`src/rtl/digit_scan_mux.sv`:
```
// Time-multiplexing scanner for multi-digit seven-segment displays: steps through
// digits 0..num at a prescaled rate. Optional leading-zero blanking: DIGIT_SCAN_LZB_EN.
module digit_scan_mux #(
  parameter  int NUM_DIGITS     = 8,
  parameter  int DIGIT_W        = 4,
  parameter  int DIV            = 4,
  parameter  int SEL_ACTIVE_LOW = 0,
  localparam int NW             = (NUM_DIGITS > 1) ? $clog2(NUM_DIGITS) : 1
) (
  input  logic                          clk,
  input  logic                          rst_n,
  input  logic                          en,
  input  logic [NW-1:0]                 num,
  input  logic [NUM_DIGITS*DIGIT_W-1:0] in,
  input  logic [NUM_DIGITS-1:0]         dp_in,
  output logic [DIGIT_W-1:0]            mout,
  output logic [NUM_DIGITS-1:0]         sel_oh,
  output logic                          dp_out,
  output logic                          blank,
  output logic                          frame_done
);

  localparam int                    CW      = (DIV > 1) ? $clog2(DIV) : 1;
  localparam logic [CW-1:0]         CNT_MAX = CW'(DIV - 1);
  localparam logic [NW-1:0]         IDX_MAX = NW'(NUM_DIGITS - 1);
  localparam logic [NUM_DIGITS-1:0] SEL_OFF = {NUM_DIGITS{SEL_ACTIVE_LOW != 0}};

  // Scan state
  logic [CW-1:0] cnt_q, cnt_d;
  logic [NW-1:0] sel_q, sel_d;
  logic          run_q, run_d;

  // Registered outputs
  logic [DIGIT_W-1:0]    mout_q, mout_d;
  logic [NUM_DIGITS-1:0] sel_oh_q, sel_oh_d;
  logic                  dp_out_q, dp_out_d;
  logic                  blank_q, blank_d;
  logic                  frame_done_q, frame_done_d;

  logic [DIGIT_W-1:0] digit [NUM_DIGITS];
  logic [NW-1:0]      last;
  logic [NW-1:0]      nxt;
  logic               tick;
  logic               suppress;

  for (genvar i = 0; i < NUM_DIGITS; i++) begin : g_digit
    assign digit[i] = in[(NUM_DIGITS-i)*DIGIT_W-1 -: DIGIT_W];
  end

  // Only bites when NUM_DIGITS is not a power of two.
  assign last = (num > IDX_MAX) ? IDX_MAX : num;
  assign tick = en && (cnt_q == CNT_MAX);

  // run_q separates "nothing shown yet" from "showing digit 0", so the first
  // tick after reset or re-enable always lands on digit 0.
  assign nxt = (!run_q || (sel_q >= last)) ? '0 : sel_q + NW'(1);

`ifdef DIGIT_SCAN_LZB_EN
  logic [NUM_DIGITS-1:0] lead_zero;

  always_comb begin : p_lead_zero
    logic all_zero;
    all_zero  = 1'b1;
    lead_zero = '0;
    for (int i = 0; i < NUM_DIGITS; i++) begin
      all_zero     = all_zero && (digit[i] == '0) && !dp_in[i];
      lead_zero[i] = all_zero;
    end
  end

  // The last active digit is always shown, even when it is zero.
  assign suppress = (nxt < last) && lead_zero[nxt];
`else
  assign suppress = 1'b0;
`endif

  // NOTE: every signal gets a default at the top of the block, so no path
  // leaves it unassigned and no latch is inferred.
  always_comb begin : p_next_state
    cnt_d = cnt_q;
    sel_d = sel_q;
    run_d = run_q;
    if (!en) begin
      cnt_d = '0;
      sel_d = '0;
      run_d = 1'b0;
    end else if (tick) begin
      cnt_d = '0;
      sel_d = nxt;
      run_d = 1'b1;
    end else begin
      cnt_d = cnt_q + CW'(1);
    end
  end

  always_comb begin : p_outputs
    mout_d       = mout_q;
    sel_oh_d     = sel_oh_q;
    dp_out_d     = dp_out_q;
    blank_d      = blank_q;
    frame_done_d = 1'b0;
    if (!en) begin
      mout_d   = '0;
      sel_oh_d = SEL_OFF;
      dp_out_d = 1'b0;
      blank_d  = 1'b1;
    end else if (tick) begin
      frame_done_d = (nxt == '0);
      if (suppress) begin
        mout_d   = '0;
        sel_oh_d = SEL_OFF;
        dp_out_d = 1'b0;
        blank_d  = 1'b1;
      end else begin
        mout_d   = digit[nxt];
        sel_oh_d = SEL_OFF ^ (NUM_DIGITS'(1) << nxt);
        dp_out_d = dp_in[nxt];
        blank_d  = 1'b0;
      end
    end
  end

  // NOTE: non-blocking assignments here, so every flop samples the values
  // from before the edge regardless of statement order.
  always_ff @(posedge clk or negedge rst_n) begin
    if (!rst_n) begin
      cnt_q        <= '0;
      sel_q        <= '0;
      run_q        <= 1'b0;
      mout_q       <= '0;
      sel_oh_q     <= SEL_OFF;
      dp_out_q     <= 1'b0;
      blank_q      <= 1'b1;
      frame_done_q <= 1'b0;
    end else begin
      cnt_q        <= cnt_d;
      sel_q        <= sel_d;
      run_q        <= run_d;
      mout_q       <= mout_d;
      sel_oh_q     <= sel_oh_d;
      dp_out_q     <= dp_out_d;
      blank_q      <= blank_d;
      frame_done_q <= frame_done_d;
    end
  end

  assign mout       = mout_q;
  assign sel_oh     = sel_oh_q;
  assign dp_out     = dp_out_q;
  assign blank      = blank_q;
  assign frame_done = frame_done_q;

endmodule

```
`config.mk`:
```
export PLATFORM = asap7
export DESIGN_NAME = digit_scan_mux
export DESIGN_NICKNAME = d
export VERILOG_FILES = /design/src/rtl/digit_scan_mux.sv
export SDC_FILE = /design/constraint.sdc
export NUM_CORES = 1
export LEC_CHECK = 0
export ABC_AREA = 0
export BUFFER_PORTS_ARGS = -buffer_cell BUFx4_ASAP7_75t_R
export CAP_MARGIN = 20
export CORE_ASPECT_RATIO = 1.2
export CORE_MARGIN = 1.2
export CORE_UTILIZATION = 47
export CORNER = BC
export DETAILED_ROUTE_END_ITERATION = 10
export GPL_TIMING_DRIVEN = 0
export PLACE_DENSITY_LB_ADDON = 0.08
export SLEW_MARGIN = 0
export SYNTH_ARGS = -nofsm -noshare
export SYNTH_HDL_FRONTEND = slang
export SYNTH_SLANG_ARGS = --single-unit
```
`constraint.sdc`:
```
# times in ps, capacitances in fF
create_clock -name clk -period 205 [get_ports clk]
set_input_delay 30.75 -clock clk [delete_from_list [all_inputs] [get_ports clk]]
set_output_delay 30.75 -clock clk [all_outputs]
set_load 2 [all_outputs]
```
# == After elaboration in Yosys (flattened, before gate mapping) ==
# Index checks and enable logic that the tools add are counted.
# word_totals
elab_cells,43
inputBits,46
regBits,21
out_inout_bits,15
# op_classes
n_lt_le_gt_ge,3
shifts,1
n_bitwise,1
n_addsub,2
eq_ne,2
reduce_logical,4
muxes,22
# op_table
cell,count
$mux 4,4
$mux 8,2
$bmux 4 s3,1
$mux 1,9
$mux 3,3
$shl 1x3->8 const A,1
$ge 4x4->1 const B,1
$lt 3x4->1 const B,1
$mux 2,2
$not 3->4,1
$add 3x1->3 const B,1
$bmux 1 s3,1
$ge 3x3->1,1
$logic_not 3->1,1
$add 2x1->2 const B,1
$eq 2x2->1 const B,1
$ne 2x1->1 const B,1
$logic_and 1x1->1,1
$logic_not 1->1,1
$logic_or 1x1->1,1

# == Logic depth before layout (Yosys ltp) ==
# Gate-level depths: netlist of run 1.
# logic_depth
depth_word,9
ltp_mapped,8
depth_no_buf,5

# == Worst setup path before layout of run 1 ==
# No wires, ideal clock.
# synth_path
path_kind,flip-flop to flip-flop
start,register sel_q[2]
end,register mout_q[1] (netlist: mout[1])
n_path_buf,2
setup_ps,14.7
t_arrival_ps,189.1
period_less_slack_ps,203.9
setup_slack_ps,1.1
t_required_ps,190.3
path_stages_with_launch,8
cell_sequence,DFFASRHQNx1 AO211x2 AND4x1 BUFx6f BUFx12f AND3x1 AO221x1 AO211x2
# synth_via
elab_chain_cells,9
elab_cells_between_ends,10
classes_between,1 x add/sub; 1 x order compare; 6 x mux; 1 x bitwise; 1 x reduce/logical
# synth_rtl
item,line_no,source
from (decl),30,"logic [NW-1:0] sel_q, sel_d;"
from (signal assigned),137,sel_q <= sel_d;
$ge 3x3->1,56,assign nxt = (!run_q || (sel_q >= last)) ? '0 : sel_q + NW'(1);
$logic_or 1x1->1,56,
$mux 3 (*),56,
$not 3->4 (implied by the code) (*),115,mout_d = digit[nxt];
$bmux 4 s3 (*),115,
$mux 4 (implied by the code) (*) (2 in series),115,
$mux 4 (*),107,end else if (tick) begin
$mux 4 (*),102,if (!en) begin
to (signal assigned),139,mout_q <= mout_d;
to (decl),34,"logic [DIGIT_W-1:0] mout_q, mout_d;"
# Mark *: on every way between the ends. The rest lies on a longest branch, timed or not. The select of a mux whose other input is x is not followed.
# A chain may end at the register's enable or synchronous reset.

# == Final worst setup path of run 1 ==
# layout_path
start,register sel_q[1]
end,register dp_out_q (netlist: dp_out)
# layout_via
elab_chain_cells,7
elab_cells_between_ends,8
classes_between,1 x add/sub; 1 x order compare; 5 x mux; 1 x reduce/logical
# layout_rtl
item,line_no,source
$ge 3x3->1,56,
$logic_or 1x1->1,56,
$mux 3 (*),56,
$bmux 1 s3 (*),117,dp_out_d = dp_in[nxt];
$mux 1 (implied by the code) (*),117,
$mux 1 (*),107,
$mux 1 (*),102,
to (signal assigned),141,dp_out_q <= dp_out_d;
to (decl),36,"logic dp_out_q, dp_out_d;"
# Marks and branches as above.

==> impl_metrics.sql, run 1 <==
INSERT INTO impl_metrics (metric_group, metric, value, unit) VALUES
('worst_setup_path', 'end_kind', 'flop', ''),
('routing', 'route.detailed.drc', '0', ''),
('routing', 'drt_iter0_drc', '15', ''),
('sta', 'fin_tns_setup', '-27.8', 'ps'),
('sta', 'finalHoldViolCount', '0', ''),
('die', 'fp.dieArea', '89.2', 'µm²'),
('cells_and_area', 'n_antenna_cell', '0', ''),
('die', 'dieWidth', '8.83', 'µm'),
('worst_setup_path', 'path_buf_inv', '3', ''),
('logic_synthesis', 'synth_area', '23.3', 'µm²'),
('routing', 'route.final.wire_length', '506', 'µm'),
('sta', 'slew_viol_final', '0', ''),
('status', 'outcome', 'finished, violations left', ''),
('clocking', 'worst_skew_pair.late_latency', '33', 'ps'),
('routing', 'dr_total_vias', '1834', ''),
('clocking', 'cts_htree_levels', '1', ''),
('placement', 'postPlaceCellArea', '31.8', 'µm²'),
('power_and_ir_drop', 'sequential_group_share_of_total_power', '34.9', '%'),
('worst_hold_path', 'class_of_the_tightest_hold_or_removal_check', 'input port to asynchronous set/reset pin', ''),
('sta', 'max_slew.worst_pin.slew', '68.4', 'ps'),
('clocking', 'cts_buffers', '3', ''),
('cells_and_area', 'final_layout_size_suffix_gt1_share', '48.1', '%'),
('power_and_ir_drop', 'netSwitchingPower', '0.116', 'mW'),
('die', 'floorplan.die.height', '10.1', 'µm'),
('sta', 'min_period_over_period', '103', '%'),
('worst_setup_path', 'worstPathCellList', 'BUFx6f -> AO222x2 -> AND4x1 -> BUFx6f -> BUFx12f -> OA211x2 -> AOI211x1 -> AO211x2', ''),
('worst_setup_path', 'critPathTopFamily', 'compound AO/OA/AOI/OAI gates', ''),
('routing', 'post_drt_via_cell_ratio', '5.80', ''),
('placement', 'finalWeightedCongestion', '0.505', ''),
('routing', 'm2_length', '175', 'µm'),
('worst_setup_path', 'timing.critical_path.required', '227', 'ps'),
('routing', 'drt_pass1_iterations', '4', ''),
('power_and_ir_drop', 'internal-power', '0.217', 'mW'),
('sta', 'setup_violations', '6', ''),
('placement', 'portbufs', '59', ''),
('die', 'floorplan.io_pins', '61', ''),
('global_route', 'grt.overflow.total', '0', ''),
('power_and_ir_drop', 'peak_supply_drop', '2.56', 'mV'),
('power_and_ir_drop', 'power.share.clock', '21.5', '%'),
('routing', 'dr_wl_cell', '1.60', 'µm'),
('power_and_ir_drop', 'netSwitchingFraction', '34.8', '%'),
('power_and_ir_drop', 'p_leak', '18.3', 'nW'),
('die', 'floorplan.initialDensity', '48.3', '%'),
('logic_synthesis', 'synth-seq-area-share', '34.2', '%'),
('sta', 'max_clock_freq', '4720', 'MHz'),
('sta', 'final_worst_path_period_need', '212', 'ps'),
('cells_and_area', 'layout_common_cells', 'BUFx4, INVx1, DFFASRHQNx1, TIEHIx1, AND2x2', ''),
('clocking', 'clk_path_buf_depth', '2', ''),
('power_and_ir_drop', 'power.density', '10200', 'nW/µm²'),
('placement', 'hpwlAfterDp', '414', 'µm'),
('logic_synthesis', 'yosys_warnings', '1', ''),
('cells_and_area', 'layout_commonest_cell', 'BUFx4', ''),
('worst_setup_path', 'setup.worst_path.start_class', 'flop', ''),
('placement', 'dp_worst_setup_slack', '-9.62', 'ps'),
('sta', 'finalWorstSetupSlack', '-6.89', 'ps'),
('cells_and_area', 'layout_overhead_on_the_synthesized_area', '40.3', '%'),
('worst_setup_path', 'crit_type', 'flop to flop', ''),
('power_and_ir_drop', 'combPwrFrac', '43.6', '%'),
('routing', 'antenna_left', '0', ''),
('clocking', 'tritoncts_num_sinks', '21', ''),
('clocking', 'cts_tree', 'done', ''),
('routing', 'route.m4.wl', '52', 'µm'),
('global_route', 'first_global_vias', '1838', ''),
('worst_setup_path', 'cp_data_arrival_time', '234', 'ps'),
('routing', 'wl_m3', '254', 'µm'),
('sta', 'worst_slack_on_hold_paths', '9.96', 'ps'),
('worst_setup_path', 'worst_path_largest_cell_delay', '45', 'ps'),
('clocking', 'cts_root_buffer', 'BUFx2', ''),
('clocking', 'clkTransAtPathRegs', '24', 'ps'),
('status', 'failed_checks', 'negative setup slack', ''),
('die', 'core-area', '48.2', 'µm²');
[power by group through the flow]
stage / Sequential [mW] / Clock [mW] / Combinational [mW]
2_1_floorplan: 0.119 / 0 / 0.0904
3_3_place_gp: 0.120 / 0 / 0.142
3_5_place_dp: 0.120 / 0 / 0.143
4_1_cts: 0.116 / 0.0717 / 0.145
5_1_grt: 0.117 / 0.0766 / 0.152
6_report: 0.116 / 0.0715 / 0.145
[Yosys cell counts, drive strengths merged]
cell / count / area share, %
OAI21: 8 / 4.0
AND2: 15 / 5.6
OR2: 2 / 0.75
NAND3: 1 / 1.3
NAND2: 6 / 2.5
OA21: 5 / 2.2
AO211: 6 / 6.0
XNOR2: 1 / 0.69
INV: 31 / 5.8
AOI211: 4 / 3.0
AO221: 5 / 3.1
TIEHI: 1 / 0.19
AND4: 1 / 0.44
AOI21: 8 / 4.0
XOR2: 2 / 1.4
AO32: 6 / 3.0
BUF: 12 / 6.7
DFFASRHQN: 21 / 34
AND3: 8 / 3.0
AO222: 1 / 0.75
OA211: 8 / 4.0
AO21: 11 / 4.2
AND5: 1 / 0.50
NOR2: 7 / 2.6
[metrics by stage]
step                      std cells  util (%)
final                           316      67.8
after global routing            316      67.8
after CTS                       315      67.5
after detailed placement        306      66.0
after global placement          306      66.0
after floorplan                 191         -
[logic make-up after synthesis]
family	Yosys count	synth area share, %
AND/OR/NAND/NOR	41	16.7
AO/OA/AOI/OAI	62	34.3
other	1	0.188
flip-flops	21	34.2
XOR/XNOR	3	2.07
buffers and inverters	43	12.5
[registers in the layout, indices dropped and copies added, names as in the netlist]
| signal | cells |
|---|---|
| sel_oh | 8 |
| mout | 4 |
| sel_q | 3 |
| cnt_q | 2 |
| blank | 1 |
| dp_out | 1 |
| frame_done | 1 |
| run_q | 1 |
[path summary, 6_finish.rpt]
check,start,end,slack [ps],cells past startpoint
max in group asynchronous,rst_n,blank,171,2
min in group clk,en,run_q,19,3
hold reg to reg,run_q,run_q,41,1
setup / recovery,sel_q[1],dp_out,-7,8
setup reg to reg,sel_q[1],dp_out,-7,8
hold / removal,rst_n,run_q,10,2
[per-layer routing]
metal	vias up	global-route usage, %	share of wire [%]
M1	743	-	-
M2	957	14.6	35
M3	104	15.3	50
M4	30	2.95	10
M5	0	2.23	4.5
M6	0	0	0
M7	-	0	0
[worst reg2reg max path, delay by kind of cell (launching register included)]
kind            cells  stage delay [ps]
flops               1               45
compound gates      4               89
simple gates        1               14
buf+inv             3               52
[what timing repair did]
action,CTS,global route
endpoints found under the hold margin,2,0
cloned,0,1
gates resized for setup,0,2
hold buffers,1,0
setup endpoints to repair,10,10
setup buffers,4,0
[layout make-up]
| type | count | area, µm² | area share [%] |
|---|---|---|---|
| timing repair buffer | 65 | 6.56 | 20.1 |
| multi-input combinational | 106 | 12.4 | 37.9 |
| buffer | 12 | 1.56 | 4.78 |
| tie | 21 | 0.919 | 2.81 |
| clock buffer | 4 | 0.292 | 0.893 |
| inverter | 31 | 1.36 | 4.15 |
| tap | 56 | 1.63 | 5.00 |
| sequential | 21 | 7.96 | 24.4 |
Note: power is estimated with default switching activity, not from simulation.
==> run 2: changes to the inputs <==
--- a/config.mk
+++ b/config.mk
@@ -5,7 +5,7 @@
 export SDC_FILE = /design/constraint.sdc
 export NUM_CORES = 1
 export LEC_CHECK = 0
-export ABC_AREA = 0
+export ABC_AREA = 1
 export BUFFER_PORTS_ARGS = -buffer_cell BUFx4_ASAP7_75t_R
 export CAP_MARGIN = 20
 export CORE_ASPECT_RATIO = 1.2
@@ -15,6 +15,7 @@
 export DETAILED_ROUTE_END_ITERATION = 10
 export GPL_TIMING_DRIVEN = 0
 export PLACE_DENSITY_LB_ADDON = 0.08
+export SKIP_CTS_REPAIR_TIMING = 1
 export SLEW_MARGIN = 0
 export SYNTH_ARGS = -nofsm -noshare
 export SYNTH_HDL_FRONTEND = slang
==> run 2 against run 1 <==
Sequential cell count did not move. Sequential share of layout area fell by 2.2 points. Final cell count rose by 17%. Critical path depth did not move. Clock-buffer cell count did not move. Highest routed layer unchanged. Synthesized cell count rose by 21%. Largest cell class unchanged. Hold slack improved by 0.39 ps. Sequential power fell by 3%. Die area rose by 4.8%. The run still ends with negative setup slack unresolved.
==> impl_metrics.sql, run 2 <==
INSERT INTO impl_metrics (metric_group, metric, value, unit) VALUES
('cells_and_area', 'final_layout_size_suffix_gt1_share', '36.7', '%'),
('worst_setup_path', 'worst_path_largest_cell_delay', '60', 'ps'),
('die', 'core-area', '49.4', 'µm²'),
('die', 'floorplan.io_pins', '61', ''),
('cells_and_area', 'layout_overhead_on_the_synthesized_area', '45.0', '%'),
('cells_and_area', 'layout_common_cells', 'BUFx4, INVx1, NAND2x1', ''),
('sta', 'finalWorstSetupSlack', '-4.58', 'ps'),
('worst_setup_path', 'timing.critical_path.required', '227', 'ps'),
('routing', 'drt_pass1_iterations', '2', ''),
('die', 'floorplan.die.height', '10.4', 'µm'),
('power_and_ir_drop', 'peak_supply_drop', '2.64', 'mV'),
('worst_setup_path', 'crit_path_max_fanout', '6', ''),
('sta', 'max_clock_freq', '4770', 'MHz'),
('sta', 'worst_slack_on_hold_paths', '10.3', 'ps'),
('clocking', 'cts_buffers', '3', ''),
('logic_synthesis', 'synthesized_instance_count', '207', ''),
('logic_synthesis', 'synth.most_common_cell', 'INVx1', ''),
('cells_and_area', 'n_antenna_cell', '0', ''),
('logic_synthesis', 'synth-seq-cells', '21', ''),
('routing', 'm2_length', '159', 'µm'),
('worst_setup_path', 'cp_data_arrival_time', '232', 'ps'),
('routing', 'drt_iter0_drc', '52', ''),
('die', 'fp.dieArea', '93.5', 'µm²'),
('sta', 'max_slew_margin', '86.2', '%'),
('sta', 'min_period_over_period', '102', '%'),
('routing', 'route.final.wire_length', '493', 'µm'),
('logic_synthesis', 'synth_flop_cell', 'DFFASRHQNx1', ''),
('clocking', 'tritoncts_num_sinks', '21', ''),
('clocking', 'cts_root_buffer', 'BUFx2', ''),
('routing', 'dr_total_vias', '1941', ''),
('global_route', 'grt_pass1_wl', '828', 'µm'),
('worst_setup_path', 'setup.worst_path.start_class', 'flop', ''),
('sta', 'max_slew.worst_pin.slew', '44.2', 'ps'),
('routing', 'route.m4.wl', '52', 'µm'),
('die', 'floorplan.initialDensity', '50.2', '%'),
('clocking', 'cts_htree_levels', '1', ''),
('global_route', 'grt.overflow.total', '0', ''),
('job', 'drv_cap', '0', ''),
('worst_setup_path', 'ff_to_ff_path_depth', '8', ''),
('routing', 'route.detailed.drc', '0', ''),
('logic_synthesis', 'synth_async_sr_flop_share', '100', '%'),
('clocking', 'clkTransAtPathRegs', '25', 'ps'),
('logic_synthesis', 'netlist_top_cells_count', 'INVx1, NAND2x1, AOI21x1', ''),
('routing', 'topRoutingLayerUsed', 'M5', ''),
('cells_and_area', 'flip_flop_count_of_the_largest_register_after_layout', '8', ''),
('clocking', 'clk_path_buf_depth', '2', ''),
('clocking', 'cts_tree', 'done', ''),
('die', 'dieWidth', '9.03', 'µm'),
('routing', 'antenna_left', '0', ''),
('global_route', 'first_global_vias', '1940', ''),
('logic_synthesis', 'synth_top_cells_by_area', 'DFFASRHQNx1, NAND2x1, AOI21x1', ''),
('routing', 'dr_wl_cell', '1.34', 'µm'),
('cells_and_area', 'layout_commonest_cell', 'BUFx4', ''),
('routing', 'wl_m3', '244', 'µm'),
('global_route', 'grt_max_degree', '22', ''),
('sta', 'finalHoldViolCount', '0', ''),
('power_and_ir_drop', 'fin_total_pwr', '0.308', 'mW'),
('worst_hold_path', 'class_of_the_tightest_hold_or_removal_check', 'input port to asynchronous set/reset pin', ''),
('logic_synthesis', 'synthesis.area_per_instance', '0.120', 'µm²'),
('sta', 'unrepaired_setup_endpoints_after_global_routing', 'yes', ''),
('global_route', 'grt_use_total', '6.77', '%'),
('placement', 'portbufs', '60', ''),
('cells_and_area', 'final_nets', '360', ''),
('logic_synthesis', 'post-synth-top-area-cell', 'DFFASRHQNx1', ''),
('placement', 'hpwlAfterDp', '416', 'µm'),
('status', 'outcome', 'finished, violations left', ''),
('cells_and_area', 'final_util', '72.8', '%'),
('worst_setup_path', 'end_kind', 'flop', ''),
('status', 'failed_checks', 'negative setup slack', ''),
('sta', 'fin_tns_setup', '-17.2', 'ps'),
('clocking', 'worst_skew_pair.late_latency', '34', 'ps'),
('logic_synthesis', 'synth-seq-area-share', '32.1', '%'),
('routing', 'post_drt_via_cell_ratio', '5.26', ''),
('logic_synthesis', 'synth.top_cell.area_share', '32.1', '%'),
('die', 'rows', '28', ''),
('sta', 'setup_violations', '5', ''),
('worst_setup_path', 'worstPathCellList', 'INVx2 -> NAND2x1 -> NAND2x1 -> AOI21x1 -> OA21x2 -> AND2x2 -> OAI21x1 -> AOI21x1', ''),
('logic_synthesis', 'yosys.cell_types.count', '23', ''),
('worst_setup_path', 'crit_type', 'flop to flop', ''),
('cells_and_area', 'n_fill_cell', '283', ''),
('sta', 'worst_clock_skew', '2.51', 'ps'),
('power_and_ir_drop', 'p_leak', '20.4', 'nW'),
('worst_setup_path', 'max_stage_delay_cell_worst_path', 'DFFASRHQNx1', ''),
('sta', 'slew_viol_final', '0', ''),
('placement', 'dp_worst_setup_slack', '-15.4', 'ps'),
('logic_synthesis', 'yosys_warnings', '1', ''),
('power_and_ir_drop', 'power.density', '8570', 'nW/µm²'),
('sta', 'final_worst_path_period_need', '210', 'ps'),
('logic_synthesis', 'synth_area', '24.8', 'µm²'),
('placement', 'finalWeightedCongestion', '0.496', '');
## run 2: path summary, 6_finish.rpt
kind                           from   endpoint  slack (ps)
setup / recovery           sel_q[1]    mout[2]          -5
hold / removal                rst_n  sel_oh[3]          10
setup reg to reg           sel_q[1]    mout[2]          -5
hold reg to reg            cnt_q[1]   cnt_q[1]          40
max in group asynchronous     rst_n      blank         170
min in group clk                 en   cnt_q[0]          13
## run 2: final cells by class
class / count / area, µm² / share of cell area (%)
multi-input combinational: 124 / 13.8 / 38.5
timing repair buffer: 83 / 8.18 / 22.8
sequential: 21 / 7.96 / 22.2
inverter: 53 / 2.39 / 6.65
tap: 56 / 1.63 / 4.54
tie: 21 / 0.919 / 2.56
buffer: 7 / 0.744 / 2.07
clock buffer: 4 / 0.292 / 0.811
## run 2: through the flow
stage	instances	instance area, µm²
after floorplan	227	25.7
after global placement	343	33.4
after detailed placement	343	33.4
after CTS	347	33.7
after global routing	369	35.9
final	369	35.9
## run 2: per-layer routing
metal | up-vias | global-route usage [%]
M7 | - | 0
M6 | 0 | 0
M5 | 0 | 3.73
M4 | 32 | 2.84
M3 | 100 | 13.6
M2 | 970 | 12.9
M1 | 839 | -
## run 2: logic make-up after synthesis
kind of cell / count (synthesis) / synth area share, %
compound gates: 64 / 31.5
buf+inv: 61 / 12.9
simple gates: 60 / 23.4
flops: 21 / 32.1
other cells: 1 / 0.176
## run 2: power by group
part / switching [mW] / internal (mW)
Clock: 0.0458 / 0.0262
Combinational: 0.0597 / 0.0647
Sequential: 0.00435 / 0.107
## run 2: worst max-delay path, delay by kind of cell, from the launching register on
kind	cells	cell delay, ps
AO/OA/AOI/OAI	4	70
buffers and inverters	1	15
AND/OR/NAND/NOR	3	49
flip-flops	1	60
